`src/rtl/fetch_unit_pkg.sv`:
```
// Shared fetch-path definitions: machine widths, instruction alignment and the
// instruction-buffer entry format.
package fetch_unit_pkg;

    localparam int unsigned XLEN        = 64;
    localparam int unsigned ILEN        = 32;
    localparam int unsigned INSTR_ALIGN = 4;
    localparam int unsigned ALIGN_BITS  = 2;

    typedef struct packed {
        logic [ILEN-1:0] instr;
        logic [XLEN-1:0] pc;
    } fetch_entry_t;

    function automatic logic [XLEN-1:0] align_pc(input logic [XLEN-1:0] pc);
        return {pc[XLEN-1:ALIGN_BITS], {ALIGN_BITS{1'b0}}};
    endfunction

endpackage

```
`src/rtl/fetch_fifo.sv`:
```
// Synchronous instruction buffer with flush; flush and reset take priority over
// any push or pop in the same cycle.
module fetch_fifo
    import fetch_unit_pkg::*;
#(
    parameter int unsigned DEPTH = 4
) (
    input  logic                   clk,
    input  logic                   rst,
    input  logic                   flush_i,
    input  logic                   push_i,
    input  fetch_entry_t           push_data_i,
    input  logic                   pop_i,
    output fetch_entry_t           head_o,
    output logic                   empty_o,
    output logic                   full_o,
    output logic [$clog2(DEPTH):0] count_o
);

    localparam int unsigned PtrW = $clog2(DEPTH);

    fetch_entry_t    mem_q [DEPTH];
    logic [PtrW-1:0] wr_ptr_q, wr_ptr_d;
    logic [PtrW-1:0] rd_ptr_q, rd_ptr_d;
    logic [PtrW:0]   count_q, count_d;
    logic            do_push, do_pop;

    assign empty_o = (count_q == '0);
    assign full_o  = (count_q == (PtrW+1)'(DEPTH));
    assign count_o = count_q;
    assign head_o  = mem_q[rd_ptr_q];
    assign do_pop  = pop_i && !empty_o;
    assign do_push = push_i && (!full_o || do_pop);

    always_comb begin
        wr_ptr_d = wr_ptr_q;
        rd_ptr_d = rd_ptr_q;
        count_d  = count_q;
        if (do_push) begin
            wr_ptr_d = wr_ptr_q + PtrW'(1);
        end
        if (do_pop) begin
            rd_ptr_d = rd_ptr_q + PtrW'(1);
        end
        case ({do_push, do_pop})
            2'b10:   count_d = count_q + (PtrW+1)'(1);
            2'b01:   count_d = count_q - (PtrW+1)'(1);
            default: count_d = count_q;
        endcase
    end

    always_ff @(posedge clk) begin
        if (rst || flush_i) begin
            wr_ptr_q <= '0;
            rd_ptr_q <= '0;
            count_q  <= '0;
        end else begin
            wr_ptr_q <= wr_ptr_d;
            rd_ptr_q <= rd_ptr_d;
            count_q  <= count_d;
        end
    end

    // Storage needs no reset: the pointers decide what is visible.
    always_ff @(posedge clk) begin
        if (do_push) begin
            mem_q[wr_ptr_q] <= push_data_i;
        end
    end

endmodule

```
`src/rtl/fetch_unit.sv`:
```
// Instruction fetch: credit-limited sequential requests, in-order responses into
// a small buffer, and redirect handling that discards stale in-flight responses.
module fetch_unit
    import fetch_unit_pkg::*;
#(
    parameter logic [XLEN-1:0] RESET_PC   = 64'h0,
    parameter int unsigned     FIFO_DEPTH = 4
) (
    input  logic            clk,
    input  logic            rst,
    input  logic            redirect_valid,
    input  logic [XLEN-1:0] redirect_pc,
    output logic            mem_req_valid,
    input  logic            mem_req_ready,
    output logic [XLEN-1:0] mem_req_addr,
    input  logic            mem_resp_valid,
    input  logic [ILEN-1:0] mem_resp_data,
    output logic            instr_valid,
    input  logic            instr_ready,
    output logic [ILEN-1:0] instruction,
    output logic [XLEN-1:0] instr_pc
);

    localparam int unsigned     CntW   = $clog2(FIFO_DEPTH) + 1;
    localparam logic [XLEN-1:0] PcStep = XLEN'(INSTR_ALIGN);

    logic [XLEN-1:0] fetch_pc_q, fetch_pc_d;
    logic [XLEN-1:0] resp_pc_q, resp_pc_d;
    logic [CntW-1:0] inflight_q, inflight_d;
    logic [CntW-1:0] discard_q, discard_d;
    logic [CntW-1:0] fifo_count;
    logic [CntW:0]   credits_used;
    logic            fifo_empty, fifo_full;
    logic            fifo_push, fifo_pop, req_fire;
    fetch_entry_t    fifo_head, fifo_wdata;

    // Every issued request already owns a buffer slot, so a response can never overflow.
    assign credits_used  = {1'b0, inflight_q} + {1'b0, fifo_count};
    assign mem_req_valid = !rst && !redirect_valid
                         && (credits_used < (CntW+1)'(FIFO_DEPTH));
    assign mem_req_addr  = fetch_pc_q;
    assign req_fire      = mem_req_valid && mem_req_ready;

    assign instr_valid = !rst && !fifo_empty;
    assign instruction = fifo_head.instr;
    assign instr_pc    = fifo_head.pc;
    assign fifo_pop    = instr_valid && instr_ready;
    assign fifo_push   = mem_resp_valid && !redirect_valid && (discard_q == '0);
    assign fifo_wdata  = '{instr: mem_resp_data, pc: resp_pc_q};

    always_comb begin
        inflight_d = inflight_q;
        if (req_fire && !mem_resp_valid) begin
            inflight_d = inflight_q + CntW'(1);
        end else if (!req_fire && mem_resp_valid) begin
            inflight_d = inflight_q - CntW'(1);
        end

        fetch_pc_d = req_fire ? fetch_pc_q + PcStep : fetch_pc_q;
        resp_pc_d  = resp_pc_q;
        discard_d  = discard_q;

        // Everything still in flight after a redirect belongs to the old path.
        if (redirect_valid) begin
            fetch_pc_d = align_pc(redirect_pc);
            resp_pc_d  = align_pc(redirect_pc);
            discard_d  = inflight_d;
        end else if (mem_resp_valid) begin
            if (discard_q != '0) begin
                discard_d = discard_q - CntW'(1);
            end else begin
                resp_pc_d = resp_pc_q + PcStep;
            end
        end
    end

    always_ff @(posedge clk) begin
        if (rst) begin
            fetch_pc_q <= align_pc(RESET_PC);
            resp_pc_q  <= align_pc(RESET_PC);
            inflight_q <= '0;
            discard_q  <= '0;
        end else begin
            fetch_pc_q <= fetch_pc_d;
            resp_pc_q  <= resp_pc_d;
            inflight_q <= inflight_d;
            discard_q  <= discard_d;
        end
    end

    fetch_fifo #(
        .DEPTH(FIFO_DEPTH)
    ) u_fetch_fifo (
        .clk        (clk),
        .rst        (rst),
        .flush_i    (redirect_valid),
        .push_i     (fifo_push),
        .push_data_i(fifo_wdata),
        .pop_i      (fifo_pop),
        .head_o     (fifo_head),
        .empty_o    (fifo_empty),
        .full_o     (fifo_full),
        .count_o    (fifo_count)
    );

    a_no_overflow: assert property (@(posedge clk) disable iff (rst)
        !(fifo_push && fifo_full));
    a_resp_has_request: assert property (@(posedge clk) disable iff (rst)
        mem_resp_valid |-> (inflight_q != '0));
    a_req_aligned: assert property (@(posedge clk) disable iff (rst)
        mem_req_valid |-> (mem_req_addr[ALIGN_BITS-1:0] == '0));

endmodule

```
`config.mk`:
```
export PLATFORM = asap7
export DESIGN_NAME = fetch_unit
export DESIGN_NICKNAME = d
export VERILOG_FILES = /design/src/rtl/fetch_unit_pkg.sv /design/src/rtl/fetch_fifo.sv /design/src/rtl/fetch_unit.sv
export SDC_FILE = /design/constraint.sdc
export NUM_CORES = 1
export LEC_CHECK = 0
export ABC_AREA = 1
export BUFFER_PORTS_ARGS = -buffer_cell BUFx2_ASAP7_75t_R
export CELL_PAD_IN_SITES_DETAIL_PLACEMENT = 1
export CELL_PAD_IN_SITES_GLOBAL_PLACEMENT = 1
export CORE_AREA = 2.5 2.5 30.8 31
export CORNER = BC
export DETAILED_ROUTE_END_ITERATION = 7
export DIE_AREA = 0 0 33.3 33.5
export PLACE_DENSITY_LB_ADDON = 0.25
export RECOVER_POWER = 25
export SYNTH_ARGS = -nofsm -noshare
export SYNTH_HDL_FRONTEND = slang
export SYNTH_SLANG_ARGS = --single-unit
```
`constraint.sdc`:
```
# times in ps, capacitances in fF
create_clock -name clk -period 585 [get_ports clk]
set_input_delay 117 -clock clk [delete_from_list [all_inputs] [get_ports clk]]
set_output_delay 117 -clock clk [all_outputs]
set_load 5 [all_outputs]
```
==> Yosys cells after proc, flatten, opt, wreduce, memory -nomap -nowiden <==
Memory sizes are Yosys's and may differ from the RTL's. A register that Yosys moved wholly into a read port is not among the register bits.
Cells that the tools add are included.
{ "classes": {"addsub": 10, "n_lt_le_gt_ge": 1, "n_eq_ne": 4, "mux": 15, "n_bitwise": 1, "n_reduce_logical": 30} }
{ "op_table": {"columns": ["op", "n"], "rows": [
  ["64-bit two-way mux", 5],
  ["64-bit by 3-bit adder with 64-bit output, second input constant", 2],
  ["3-bit two-way mux", 5],
  ["1-bit logical AND", 11],
  ["3-bit by 1-bit subtractor with 3-bit output, second input constant", 3],
  ["2-bit nonzero test", 4],
  ["3-bit by 1-bit adder with 3-bit output, second input constant", 2],
  ["1-bit logical NOT", 6],
  ["3-bit logical NOT", 2],
  ["3-bit case mux with 2 select lines", 1],
  ["2-bit AND reduction", 3],
  ["2-bit by 1-bit adder with 2-bit output, second input constant", 2],
  ["3-bit by 3-bit adder with 4-bit output", 1],
  ["4-bit by 3-bit less-than comparator with 1-bit output, second input constant", 1],
  ["2-bit two-way mux", 2],
  ["3-bit == test, second input constant", 1],
  ["3-bit nonzero test", 1],
  ["2-bit by 1-bit == test with 1-bit output, second input constant", 1],
  ["2-bit == test, second input constant", 1],
  ["1-bit logical OR", 2],
  ["1-bit two-way mux", 2],
  ["2-bit inequality test, second input constant", 1],
  ["2-bit OR reduction", 1],
  ["1-bit inverter", 1]
]} }
{ "word_totals": {"ff_bits": 141, "mem_bits_rw": 384, "inputBits": 102, "out_inout_bits": 162, "word_cells": 71, "n_memories": 1} }
{ "mem_list": {"columns": ["memory", "depth", "word_bits", "read_ports", "rd_ports_with_merged_regs", "wr", "line_no", "source"], "rows": [
  ["u_fetch_fifo.mem_q", 4, 96, 1, 1, 1, "fetch_fifo.sv:22", "fetch_entry_t mem_q [DEPTH];"]
]} }

==> Longest topological paths before layout <==
Gate-level depths: netlist of the first run.
{ "depth": {"word_depth": 9, "depth_mapped": 11} }

==> Cells and area by module <==
From an unflattened synthesis of the first run, not the netlist that was laid out.
{ "unflattened": {"cells_unflattened": 3782, "area_unflattened_um2": 444.223} }
{ "modules_own_cells": {"columns": ["module", "n_inst", "cells_each", "area_each_um2"], "rows": [
  ["fetch_fifo", 1, 2323, 283.960],
  ["fetch_unit", 1, 1459, 160.263]
]} }

==> Worst setup path after synthesis of the first run <==
Ideal clock, no wire load.
{ "synth_path": {"kind": "input port to output port", "from": "input port rst", "to": "output port mem_req_valid", "arrival_time_ps": 207.8, "required_ps": 468.0, "slack_ps": 260.2, "path_stages": 5, "path_buffers": 0, "path_cell_list": "INVx1 > NAND2x1 > NOR2x1 > NAND2x2 > INVx1"} }
{ "synth_via": {"elab_chain_len": 3} }
{ "synth_rtl": {"columns": ["item", "line_no", "source"], "rows": [
  ["from (decl)", "fetch_unit.sv:10", "input logic rst,"],
  ["1-bit logical NOT", "fetch_unit.sv:39", "assign mem_req_valid = !rst && !redirect_valid"],
  ["1-bit logical AND", "fetch_unit.sv:39", null],
  ["1-bit logical AND", "fetch_unit.sv:40", "&& (credits_used < (CntW+1)'(FIFO_DEPTH));"],
  ["to (decl)", "fetch_unit.sv:13", "output logic mem_req_valid,"]
]} }
Every way passes these cells.

==> Worst setup path after layout of the first run <==
{ "layout_path": {"from": "input port redirect_valid", "to": "register fetch_pc_q[12], in the netlist mem_req_addr[12]"} }
{ "layout_via": {"elab_chain_len": 5} }
{ "layout_rtl": {"columns": ["item", "line_no", "source"], "rows": [
  ["from (decl)", "fetch_unit.sv:11", "input logic redirect_valid,"],
  ["1-bit logical NOT", "fetch_unit.sv:39", null],
  ["1-bit logical AND", "fetch_unit.sv:39", null],
  ["1-bit logical AND", "fetch_unit.sv:40", null],
  ["1-bit logical AND", "fetch_unit.sv:42", "assign req_fire = mem_req_valid && mem_req_ready;"],
  ["2-bit nonzero test (no source line)", null, null],
  ["to (signal assigned)", "fetch_unit.sv:79", "fetch_pc_q <= align_pc(RESET_PC);"],
  ["to (signal assigned)", "fetch_unit.sv:84", "fetch_pc_q <= fetch_pc_d;"],
  ["to (decl)", "fetch_unit.sv:27", "logic [XLEN-1:0] fetch_pc_q, fetch_pc_d;"]
]} }
Parallel ways exist; a longest one is shown, timed or not.
A chain may end at the register's enable or synchronous reset.

==> run_results.csv, run 1 <==
group,metric,value,unit
sta,final-hold-violation-count,0,
clock_network,cts_tree,"built",
synth,synthTopCellsByArea,"DFFHQNx1 37%, NAND2x1 12%, AOI21x1 11%, AO21x1 10%, NOR2x1 6.4%",
sta,fin_skew,10.92,ps
critical_path,worstPathMaxFanout,60,
floorplan,die_w,33.30,µm
global_routing,grt_pass1_wl,15890,µm
critical_path,cp-startpoint,"redirect_valid",
cells_and_area,num-nets-final,3476,
detailed_routing,num_vias,29340,
place,routabilityCongestion,0.5821,
critical_path,crit_arrival,585,ps
clock_network,cts_root_buffer,"BUFx8",
synth,synth_top_cell_by_area,"DFFHQNx1",
place,io_buffers,257,
place,dp_cells,3604,
critical_path,cp_cell_sequence,"BUFx2 -> INVx1 -> NAND2x1 -> NOR2x1 -> NAND2x1 -> NOR2x2 -> NOR2x1 -> BUFx2 -> INVx1 -> AO21x1 -> AOI21x1",
cells_and_area,layout-drive-gt1-share,19.47,%
run,max_cap_violations,0,
synth,synthesis.area,411.0,µm²
sta,hold-worst-slack,35.57,ps
cells_and_area,fillers,5578,
critical_path,worstSetupEndpointType,"flip-flop",
sta,slew_headroom,-2.100,%
floorplan,dieArea,0.001116,mm²
power_and_ir_drop,ir_worst_vdd,0.004625,V
global_routing,grt_max_degree,122,
cells_and_area,final_cell_mix,"565 x NAND2x1, 513 x DFFHQNx1, 470 x AO21x1",
detailed_routing,drc,0,
clock_network,cts.sinks,515,
clock_network,cts_max_level,1,
place,pre_cts_ws,132.8,ps
clock_network,cts_buffers,28,
critical_path,crit_slowest_cell,"BUFx2",
floorplan,io_pins,264,
synth,synth_area_per_cell,0.1241,µm²
place,hpwl,7645,µm
detailed_routing,ant_nets,0,
floorplan,start_util,51.83,%
critical_path,critical_path_buf_inv_count,4,
cells_and_area,antennaDiodeCount,0,
critical_path,cpLargestDelayFamily,"buffers and inverters",
floorplan,dieHeight,33.50,µm
synth,ys_ff_latch,515,
sta,slew_viol_final,22,
sta,worst_slack,60.71,ps
detailed_routing,first_iter_violations,477,
clock_network,clk_path_buf_depth,3,
power_and_ir_drop,power_density,9044,mW/mm²
critical_path,cpPeakStageDelay,78,ps
sta,min_period_over_period,89.62,%
critical_path,path_class,"in -> reg",
sta,min_period,524.3,ps
detailed_routing,vias_per_cell,8.025,
clock_network,postCtsSetupBuffers,0,
clock_network,clock_latency,81,ps
critical_path,cp-start-kind,"primary input",
sta,tightest_slew,326.7,ps
synth,synthCells,3312,
sta,setup_viol_count_final,0,
global_routing,grt_pass1_vias,28190,
clock_network,cts_resized,0,
power_and_ir_drop,p_total,3.909,mW
floorplan,core,793.0,µm²
sta,rsz0062_at_grt,"no",
detailed_routing,finalWirelength,10630,µm
clock_network,cts_hold_buffers,0,
sta,finalSetupTns,0,ps
cells_and_area,area_growth,5.151,%
cells_and_area,final_common_cell,"NAND2x1",
detailed_routing,wire_per_inst,2.908,µm
global_routing,track_usage,11.07,%
synth,synth_top_area_share,36.54,%
outcome,status,"finished with violations",
global_routing,grt_overflow,0,
detailed_routing,dr.pass1.iters,4,
sta,fmax,1907,MHz
floorplan,num_rows,104,
power_and_ir_drop,p_leak,265.4,nW
synth,yosys_warnings,1,
critical_path,timing.rr.start,"discard_q[0]",
cells_and_area,stdcell_count,3656,
synth,synth-seq-area-share,36.54,%
outcome,violations,"max-slew violations",
clock_network,cts.clk_slew.worst_paths,14,ps
synth,ys_types,37,
critical_path,worstPathRequired,645,ps
hold_path,worstHoldPathType,"reg -> reg",
hold_path,hold_start,"u_fetch_fifo.mem_q[3][44]",
-- layer usage --
metal | wire [µm] | part of all wire, % | GRT usage [%]
M4 | 1134 | 11 | 3.156
M3 | 5200 | 49 | 23.30
M2 | 3967 | 37 | 24.93
M7 | 0 | 0 | 0
M5 | 326 | 3.1 | 2.072
M6 | 0 | 0 | 0
-- kinds of logic (layout without fill, tap and decap cells) --
| kind of cell | after synthesis | in the layout | share of synthesized area (%) |
|---|---|---|---|
| xor+xnor | 14 | 14 | 0.5463 |
| simple gates | 1195 | 1195 | 26.18 |
| compound gates | 1180 | 1180 | 29.73 |
| buf+inv | 407 | 487 | 6.989 |
| flops | 515 | 515 | 36.54 |
| other cells | 1 | 4 | 0.01064 |
-- state kept, by name, indices dropped and copies added (netlist names), named ones only --
name / count
u_fetch_fifo.mem_q: 376
mem_req_addr: 62
u_fetch_fifo.wr_ptr_q: 2
u_fetch_fifo.rd_ptr_q: 2
resp_pc_q: 62
inflight_q: 3
discard_q: 3
u_fetch_fifo.count_o: 3
-- per-stage QoR --
stage          util (%)  area (µm²)
6_report          54.50       432.2
5_1_grt           54.50       432.2
4_1_cts           54.54       432.5
3_5_place_dp      52.94       419.8
3_3_place_gp      52.94       419.8
2_1_floorplan         -       411.1
-- final cells by class --
| type | count | area, µm² | area share (%) |
|---|---|---|---|
| tie cells | 4 | 0.1750 | 0.04048 |
| multi-input cells | 2389 | 231.8 | 53.64 |
| clock buffers | 44 | 12.15 | 2.810 |
| well taps | 261 | 7.611 | 1.761 |
| clock inverters | 7 | 0.5686 | 0.1316 |
| inverters | 129 | 5.701 | 1.319 |
| flip-flops and latches | 515 | 150.2 | 34.76 |
| repair buffers | 307 | 23.93 | 5.536 |
-- worst paths after layout --
| check | endpoint | depth (start not counted) | slack (ps) |
|---|---|---|---|
| worst min-delay path | u_fetch_fifo.mem_q[3][44] | 1 | 36 |
| worst max-delay path | mem_req_addr[12] | 11 | 61 |
| worst min register to register | u_fetch_fifo.mem_q[3][44] | 1 | 36 |
| worst max register to register | u_fetch_fifo.mem_q[2][36] | 7 | 162 |
-- synth_stat cells --
library cell,count
NAND2x1,562
DFFHQNx1,515
AO21x1,470
AOI21x1,390
NOR2x1,299
AND3x1,235
OA21x2,224
BUFx2,219
INVx1,127
AND2x2,42
OAI21x1,33
AOI22x1,30
BUFx3,26
NAND3x1,24
AO22x1,17
BUFx6f,14
BUFx4f,12
XOR2x2,12
NAND2x2,10
OA211x2,8
NOR3x1,5
OR3x1,5
AND4x1,4
AOI221x1,4
BUFx12f,4
OR4x1,4
AO32x1,3
BUFx4,2
INVx2,2
NOR2x2,2
XNOR2x2,2
AND3x4,1
AOI211x1,1
BUFx5,1
OR2x2,1
OR5x1,1
TIELOx1,1
-- power breakdown --
part / total [mW] / internal [mW] / switching [mW] / leakage (nW)
clock: 1.08 / 0.595 / 0.489 / 12.5
combinational: 1.00 / 0.462 / 0.540 / 181
sequential: 1.82 / 1.64 / 0.181 / 72.3
No activity file was read; power rests on OpenSTA's default activity.
==> inputs of run 2 (changes only) <==
- PLACE_DENSITY: unset -> 0.95
- PLACE_DENSITY_LB_ADDON: 0.25 -> unset
- RECOVER_POWER: 25 -> 50
==> run 2 against run 1 <==
Effect of this change: the run ends with max-capacitance violations, max-slew violations unresolved; clock power about the same; register-to-register slack worse by 36 ps; cell count down 0.41%; combinational power about the same; design area down 0.48%; maximum frequency up 7.3%; hold slack worse by 0.081 ps; clock skew down 0.70 ps; utilization down 0.26 points; critical path type unchanged.
==> run_results.csv, run 2 (synthesis results as in run 1) <==
group,metric,value,unit
clock_network,cts_hold_buffers,0,
floorplan,die_w,33.30,µm
outcome,violations,"max-capacitance violations, max-slew violations",
clock_network,clock_latency,80,ps
sta,min_period_over_period,83.56,%
sta,min_period,488.8,ps
place,hpwl,7323,µm
clock_network,cts.clk_slew.worst_paths,14,ps
sta,finalSetupTns,0,ps
detailed_routing,finalWirelength,10390,µm
power_and_ir_drop,ir_worst_vdd,0.003877,V
sta,final-hold-violation-count,0,
floorplan,start_util,51.83,%
power_and_ir_drop,p_leak,261.6,nW
sta,setup_viol_count_final,0,
detailed_routing,dr.pass1.iters,5,
outcome,status,"finished with violations",
detailed_routing,m3_length,4944,µm
sta,hold-worst-slack,35.49,ps
critical_path,worstPathMaxFanout,51,
place,routabilityCongestion,0.5822,
clock_network,cts_resized,0,
detailed_routing,ant_nets,0,
global_routing,grt_max_degree,128,
sta,slew_headroom,-36.39,%
power_and_ir_drop,power_density,9092,mW/mm²
run,max_cap_violations,2,
critical_path,crit_arrival,552,ps
clock_network,cts_root_buffer,"BUFx8",
cells_and_area,antennaDiodeCount,0,
clock_network,cts_tree,"built",
sta,tightest_slew,436.5,ps
global_routing,grt_use_m2,24.68,%
global_routing,gr-usage-m4,3.523,%
sta,fmax,2046,MHz
detailed_routing,routed-wl-m4,1277,µm
cells_and_area,final_cell_mix,"569 x NAND2x1, 513 x DFFHQNx1, 470 x AO21x1",
critical_path,path_class,"in -> reg",
sta,slew_viol_final,236,
power_and_ir_drop,p_total,3.910,mW
critical_path,path_common_cell,"OA21x2",
floorplan,io_pins,264,
global_routing,track_usage,10.80,%
clock_network,clk_path_buf_depth,3,
detailed_routing,first_iter_violations,617,
global_routing,grt_pass1_wl,15580,µm
cells_and_area,final_common_cell,"NAND2x1",
detailed_routing,m2Wirelength,3776,µm
hold_path,worstHoldPathType,"reg -> reg",
floorplan,core,793.0,µm²
place,io_buffers,257,
clock_network,postCtsSetupBuffers,0,
detailed_routing,vias_per_cell,8.116,
sta,fin_skew,10.22,ps
clock_network,cts_buffers,27,
clock_network,cts.sinks,515,
critical_path,crit_slowest_cell,"BUFx2",
clock_network,cts_max_level,1,
detailed_routing,wire_per_inst,2.854,µm
global_routing,grt_pass1_vias,27480,
floorplan,dieArea,0.001116,mm²
place,dp_cells,3592,
cells_and_area,layout-drive-gt1-share,19.02,%
cells_and_area,largest_register_ffs,376,
critical_path,cp_cell_sequence,"BUFx2 -> INVx1 -> OA21x2 -> NAND2x1 -> INVx2 -> OA21x2 -> NAND2x1 -> BUFx2 -> OA21x2",
critical_path,cpPeakStageDelay,94,ps
sta,rsz0062_at_grt,"no",
detailed_routing,drc,0,
detailed_routing,num_vias,29550,
global_routing,grt_overflow,0,
critical_path,worstPathRequired,649,ps
global_routing,top_usage_layer,"M2",
global_routing,grtUsagem3,21.78,%
cells_and_area,largest_register,"u_fetch_fifo.mem_q",
cells_and_area,area_growth,4.651,%
critical_path,worstSetupEndpointType,"flip-flop",
cells_and_area,stdcell_count,3641,
floorplan,num_rows,104,
floorplan,dieHeight,33.50,µm
cells_and_area,num-nets-final,3462,
critical_path,cp-start-kind,"primary input",
run 2: cell types whose count changed in the layout (fill, tap and decap cells not counted), sizes merged:
| cell | change |
|---|---|
| INV | -3 |
| BUF | -13 |
| CKINVDC | +1 |
run 2: final timing paths:
kind | cells past startpoint | endpoint | start | slack (ps)
worst max-delay path | 9 | u_fetch_fifo.mem_q[1][2] | rst | 96
worst min-delay path | 1 | u_fetch_fifo.mem_q[3][59] | u_fetch_fifo.mem_q[3][59] | 35
worst max register to register | 7 | u_fetch_fifo.mem_q[1][2] | discard_q[0] | 125
worst min register to register | 1 | u_fetch_fifo.mem_q[3][59] | u_fetch_fifo.mem_q[3][59] | 35
run 2: where the power goes:
| part | internal, mW | total (mW) | switching (mW) |
|---|---|---|---|
| clock network | 0.588 | 1.08 | 0.492 |
| logic | 0.469 | 1.01 | 0.539 |
| registers | 1.64 | 1.82 | 0.182 |
run 2: metal layers:
layer  vias up  share of wire (%)
M1       11180                  -
M2       16400                 36
M3        1761                 48
M4         210                 12
M5           2                3.8
M6           0                  0
M7           -                  0
run 2: stage by stage:
| stage | utilization [%] | worst slack, ps | area [µm²] |
|---|---|---|---|
| 3_5_place_dp | 52.81 | 116.7 | 418.8 |
| 5_1_grt | 54.24 | 91.01 | 430.1 |
| 6_report | 54.24 | 96.17 | 430.1 |
| 2_1_floorplan | - | 260.2 | 411.1 |
| 4_1_cts | 54.41 | 114.1 | 431.5 |
| 3_3_place_gp | 52.81 | 120.6 | 418.8 |
run 2: layout make-up:
class	instances	area [µm²]
Fill cell	5531	362.9
Multi-Input combinational cell	2389	231.5
Sequential cell	515	150.2
Timing Repair Buffer	294	22.13
Clock buffer	44	11.94
Tap cell	261	7.611
Inverter	129	5.715
Clock inverter	5	0.7873
Tie cell	4	0.1750
run 2: worst max-delay path, delay by kind of cell:
family / cells / cell delay [ps]
buffers and inverters: 4 / 168
AND/OR/NAND/NOR: 2 / 115
AO/OA/AOI/OAI: 3 / 102
==> inputs of run 3 (changes only) <==
- ABC_AREA: 1 -> 0
- CORE_AREA: 2.5 2.5 30.8 31 -> 2.5 2.5 30.9 31.1
- DIE_AREA: 0 0 33.3 33.5 -> 0 0 33.4 33.6
- PLACE_DENSITY: 0.95 -> 0.91
- clock period: 585 -> 513 ps (I/O delays scaled with it)
==> run 3 against run 2 <==
Effect of this change: the run ends with max-slew violations, negative setup slack unresolved; synthesized cell count fell by 6.3%; hold slack got worse by 1.4 ps; via count fell by 6.5%; die area rose by 0.60%; first-iteration DRC count rose by 0.81%; non-clock buffer count rose by 2; cell count fell by 5.4%; design area fell by 5.7%; utilization fell by 3.8 points; global-route usage fell by 0.93 points; setup slack got worse by 110 ps; register-to-register slack got worse by 42 ps; critical path type is now reg -> out; critical endpoint is now instr_pc[63]; largest power group unchanged.
==> run_results.csv, run 3 <==
group,metric,value,unit
place,placed_cell_area,394.5,µm²
detailed_routing,ant_nets,0,
cells_and_area,final_cell_mix,"513 x DFFHQNx1, 374 x AO21x1, 301 x INVx1",
sta,slew_headroom,-26.03,%
clock_network,cts_root_buffer,"BUFx8",
synth,ys.flop_type,"DFFHQNx1",
synth,synth_xor_area_share,1.600,%
critical_path,worstPathMaxFanout,123,
clock_network,cts.clk_slew.worst_paths,18,ps
sta,worst_slack,-17.25,ps
critical_path,cp-start-kind,"flip-flop",
power_and_ir_drop,clkPwrFrac,26.5,%
cells_and_area,layout-drive-gt1-share,29.92,%
cells_and_area,design_area,405.7,µm²
place,dp_cells,3395,
sta,fmax,1886,MHz
sta,min_period,530.2,ps
power_and_ir_drop,power_density,11360,mW/mm²
floorplan,dieArea,0.001122,mm²
detailed_routing,finalWirelength,9590,µm
place,routabilityCongestion,0.5518,
detailed_routing,dr.pass1.iters,4,
outcome,violations,"max-slew violations, negative setup slack",
global_routing,track_usage,9.873,%
sta,final-hold-violation-count,0,
power_and_ir_drop,ir_worst_vdd,0.004351,V
cells_and_area,final_common_cell,"DFFHQNx1",
detailed_routing,first_iter_violations,622,
critical_path,worstSetupEndpointType,"primary output",
critical_path,r2r-end,"u_fetch_fifo.mem_q[1][19]",
synth,synth_common_cells,"515 x DFFHQNx1, 373 x AO21x1, 302 x INVx1",
power_and_ir_drop,p_int,3.197,mW
clock_network,cts_resized,0,
floorplan,num_rows,105,
sta,slew_viol_final,95,
synth,yosys_warnings,1,
sta,fin_skew,9.077,ps
clock_network,clock_latency,80,ps
synth,synth_area_per_cell,0.1237,µm²
critical_path,timing.rr.start,"u_fetch_fifo.count_o[1]",
synth,synth_top_cell_by_area,"DFFHQNx1",
sta,min_period_over_period,103.4,%
clock_network,cts_max_level,1,
critical_path,path_class,"reg -> out",
critical_path,worst-r2r-setup-slack,84,ps
hold_path,hold_start,"mem_resp_data[13]",
detailed_routing,drc,0,
synth,synth-compound-area-share,26.40,%
clock_network,postCtsSetupBuffers,0,
detailed_routing,vias_per_cell,8.024,
synth,yosys.area_share.simple,24.00,%
detailed_routing,wire_per_inst,2.784,µm
critical_path,worstPathRequired,410,ps
place,hpwl,6748,µm
clock_network,cts.sinks,515,
global_routing,grt_pass1_vias,25560,
synth,ys_types,43,
power_and_ir_drop,p_total,4.607,mW
clock_network,cts_buffers,27,
place,pre_cts_ws,129.7,ps
cells_and_area,area_growth,5.741,%
outcome,status,"finished with violations",
synth,synthTopCellsByArea,"DFFHQNx1 39%, AO21x1 8.5%, NAND2x1 6.6%, OA21x2 5.9%, NOR2x1 5.2%",
synth,ys_ff_latch,515,
synth,synthesis.area,383.7,µm²
clock_network,clk_path_buf_depth,3,
sta,rsz0062_at_grt,"no",
cells_and_area,utilization,50.48,%
synth,synth_fa_ha_area_share,0.03420,%
synth,yosysMostFrequentCell,"DFFHQNx1",
cells_and_area,num-nets-final,3263,
power_and_ir_drop,p_leak,261.3,nW
cells_and_area,largest_register_ffs,376,
floorplan,dieHeight,33.60,µm
synth,synthArstFlopShare,0,%
detailed_routing,num_vias,27640,
place,io_buffers,257,
global_routing,grt_max_degree,124,
clock_network,cts_hold_buffers,0,
sta,setup_viol_count_final,15,
critical_path,crit_arrival,428,ps
floorplan,core,803.7,µm²
run,max_cap_violations,0,
synth,synth_top_area_share,39.14,%
hold_path,holdPathEnd,"u_fetch_fifo.mem_q[1][77]",
global_routing,grt_pass1_wl,14310,µm
global_routing,grt_overflow,0,
clock_network,cts_tree,"built",
floorplan,io_pins,264,
cells_and_area,largest_register,"u_fetch_fifo.mem_q",
critical_path,reg2regPathDepth,7,
hold_path,worstHoldPathType,"in -> reg",
cells_and_area,antennaDiodeCount,0,
sta,tightest_slew,403.3,ps
synth,synth_comb_area_leader,"compound AO/OA/AOI/OAI gates",
hold_path,hold_depth,2,
floorplan,start_util,47.74,%
power_and_ir_drop,combPwrFrac,26.7,%
power_and_ir_drop,p_switching,1.410,mW
synth,synth-seq-area-share,39.14,%
power_and_ir_drop,seqPwrFrac,46.8,%
cells_and_area,stdcell_count,3445,
power_and_ir_drop,p_sw_share,30.60,%
floorplan,die_w,33.40,µm
synth,synthCells,3102,
[run 3: cell count changes in the layout (fill, tap and decap cells not counted), sizes merged, moves of 95 or more]
cell   before  now
AND2       42  188
AOI21     390  138
INV       133  311
OA211       8  119
NAND2     572  290
AO21      470  375
AND3      236   26
[run 3: power by group through the flow]
stage | clock (mW) | sequential, mW | combinational, mW
2_1_floorplan | 0 | 2.15 | 1.02
6_report | 1.22 | 2.16 | 1.23
4_1_cts | 1.22 | 2.16 | 1.24
3_3_place_gp | 0 | 2.20 | 1.22
5_1_grt | 1.27 | 2.17 | 1.29
3_5_place_dp | 0 | 2.21 | 1.24
[run 3: final cells by class]
type,instances,area [µm²]
fill,5439,398.0
timing repair buffer,296,22.32
sequential,515,150.2
clock buffer,40,11.40
tap,263,7.669
tie,4,0.1750
inverter,302,13.22
multi-input combinational,2015,199.5
clock inverter,10,1.254
[run 3: per-layer routing]
layer	global-route usage, %	part of all wire, %	wire length (µm)
M7	0	0	0
M6	0	0	0
M5	1.391	2.3	220
M4	4.283	14	1336
M3	19.73	46	4445
M2	22.54	37	3588
[run 3: worst max-delay path by stage]
stage	end	slack (ps)	cells past startpoint
floorplan	u_fetch_fifo.mem_q[3][69]	203	10
global placement	u_fetch_fifo.mem_q[2][20]	135	7
detailed placement	u_fetch_fifo.mem_q[0][65]	130	7
CTS	instruction[30]	74	4
global route	instr_pc[8]	40	4
finish	instr_pc[63]	-17	4
[run 3: through the flow]
step	TNS (ps)	hold WS [ps]
floorplan	0	36.51
CTS	0	34.22
detailed placement	0	37.60
global route	0	31.48
global placement	0	37.28
finish	-129.0	34.10
[run 3: kinds of logic after synthesis]
kind of cell	Yosys count
buffers and inverters	571
AND/OR/NAND/NOR	1006
flip-flops	515
other	1
adder cells (fa/ha/maj)	1
XOR/XNOR	38
AO/OA/AOI/OAI	970
[run 3: critical path: stages (launching register included)]
cell and delay (ps):
DFFHQNx3 72, BUFx6f 33, OA211x2 77, AO21x1 19
BUFx2 21
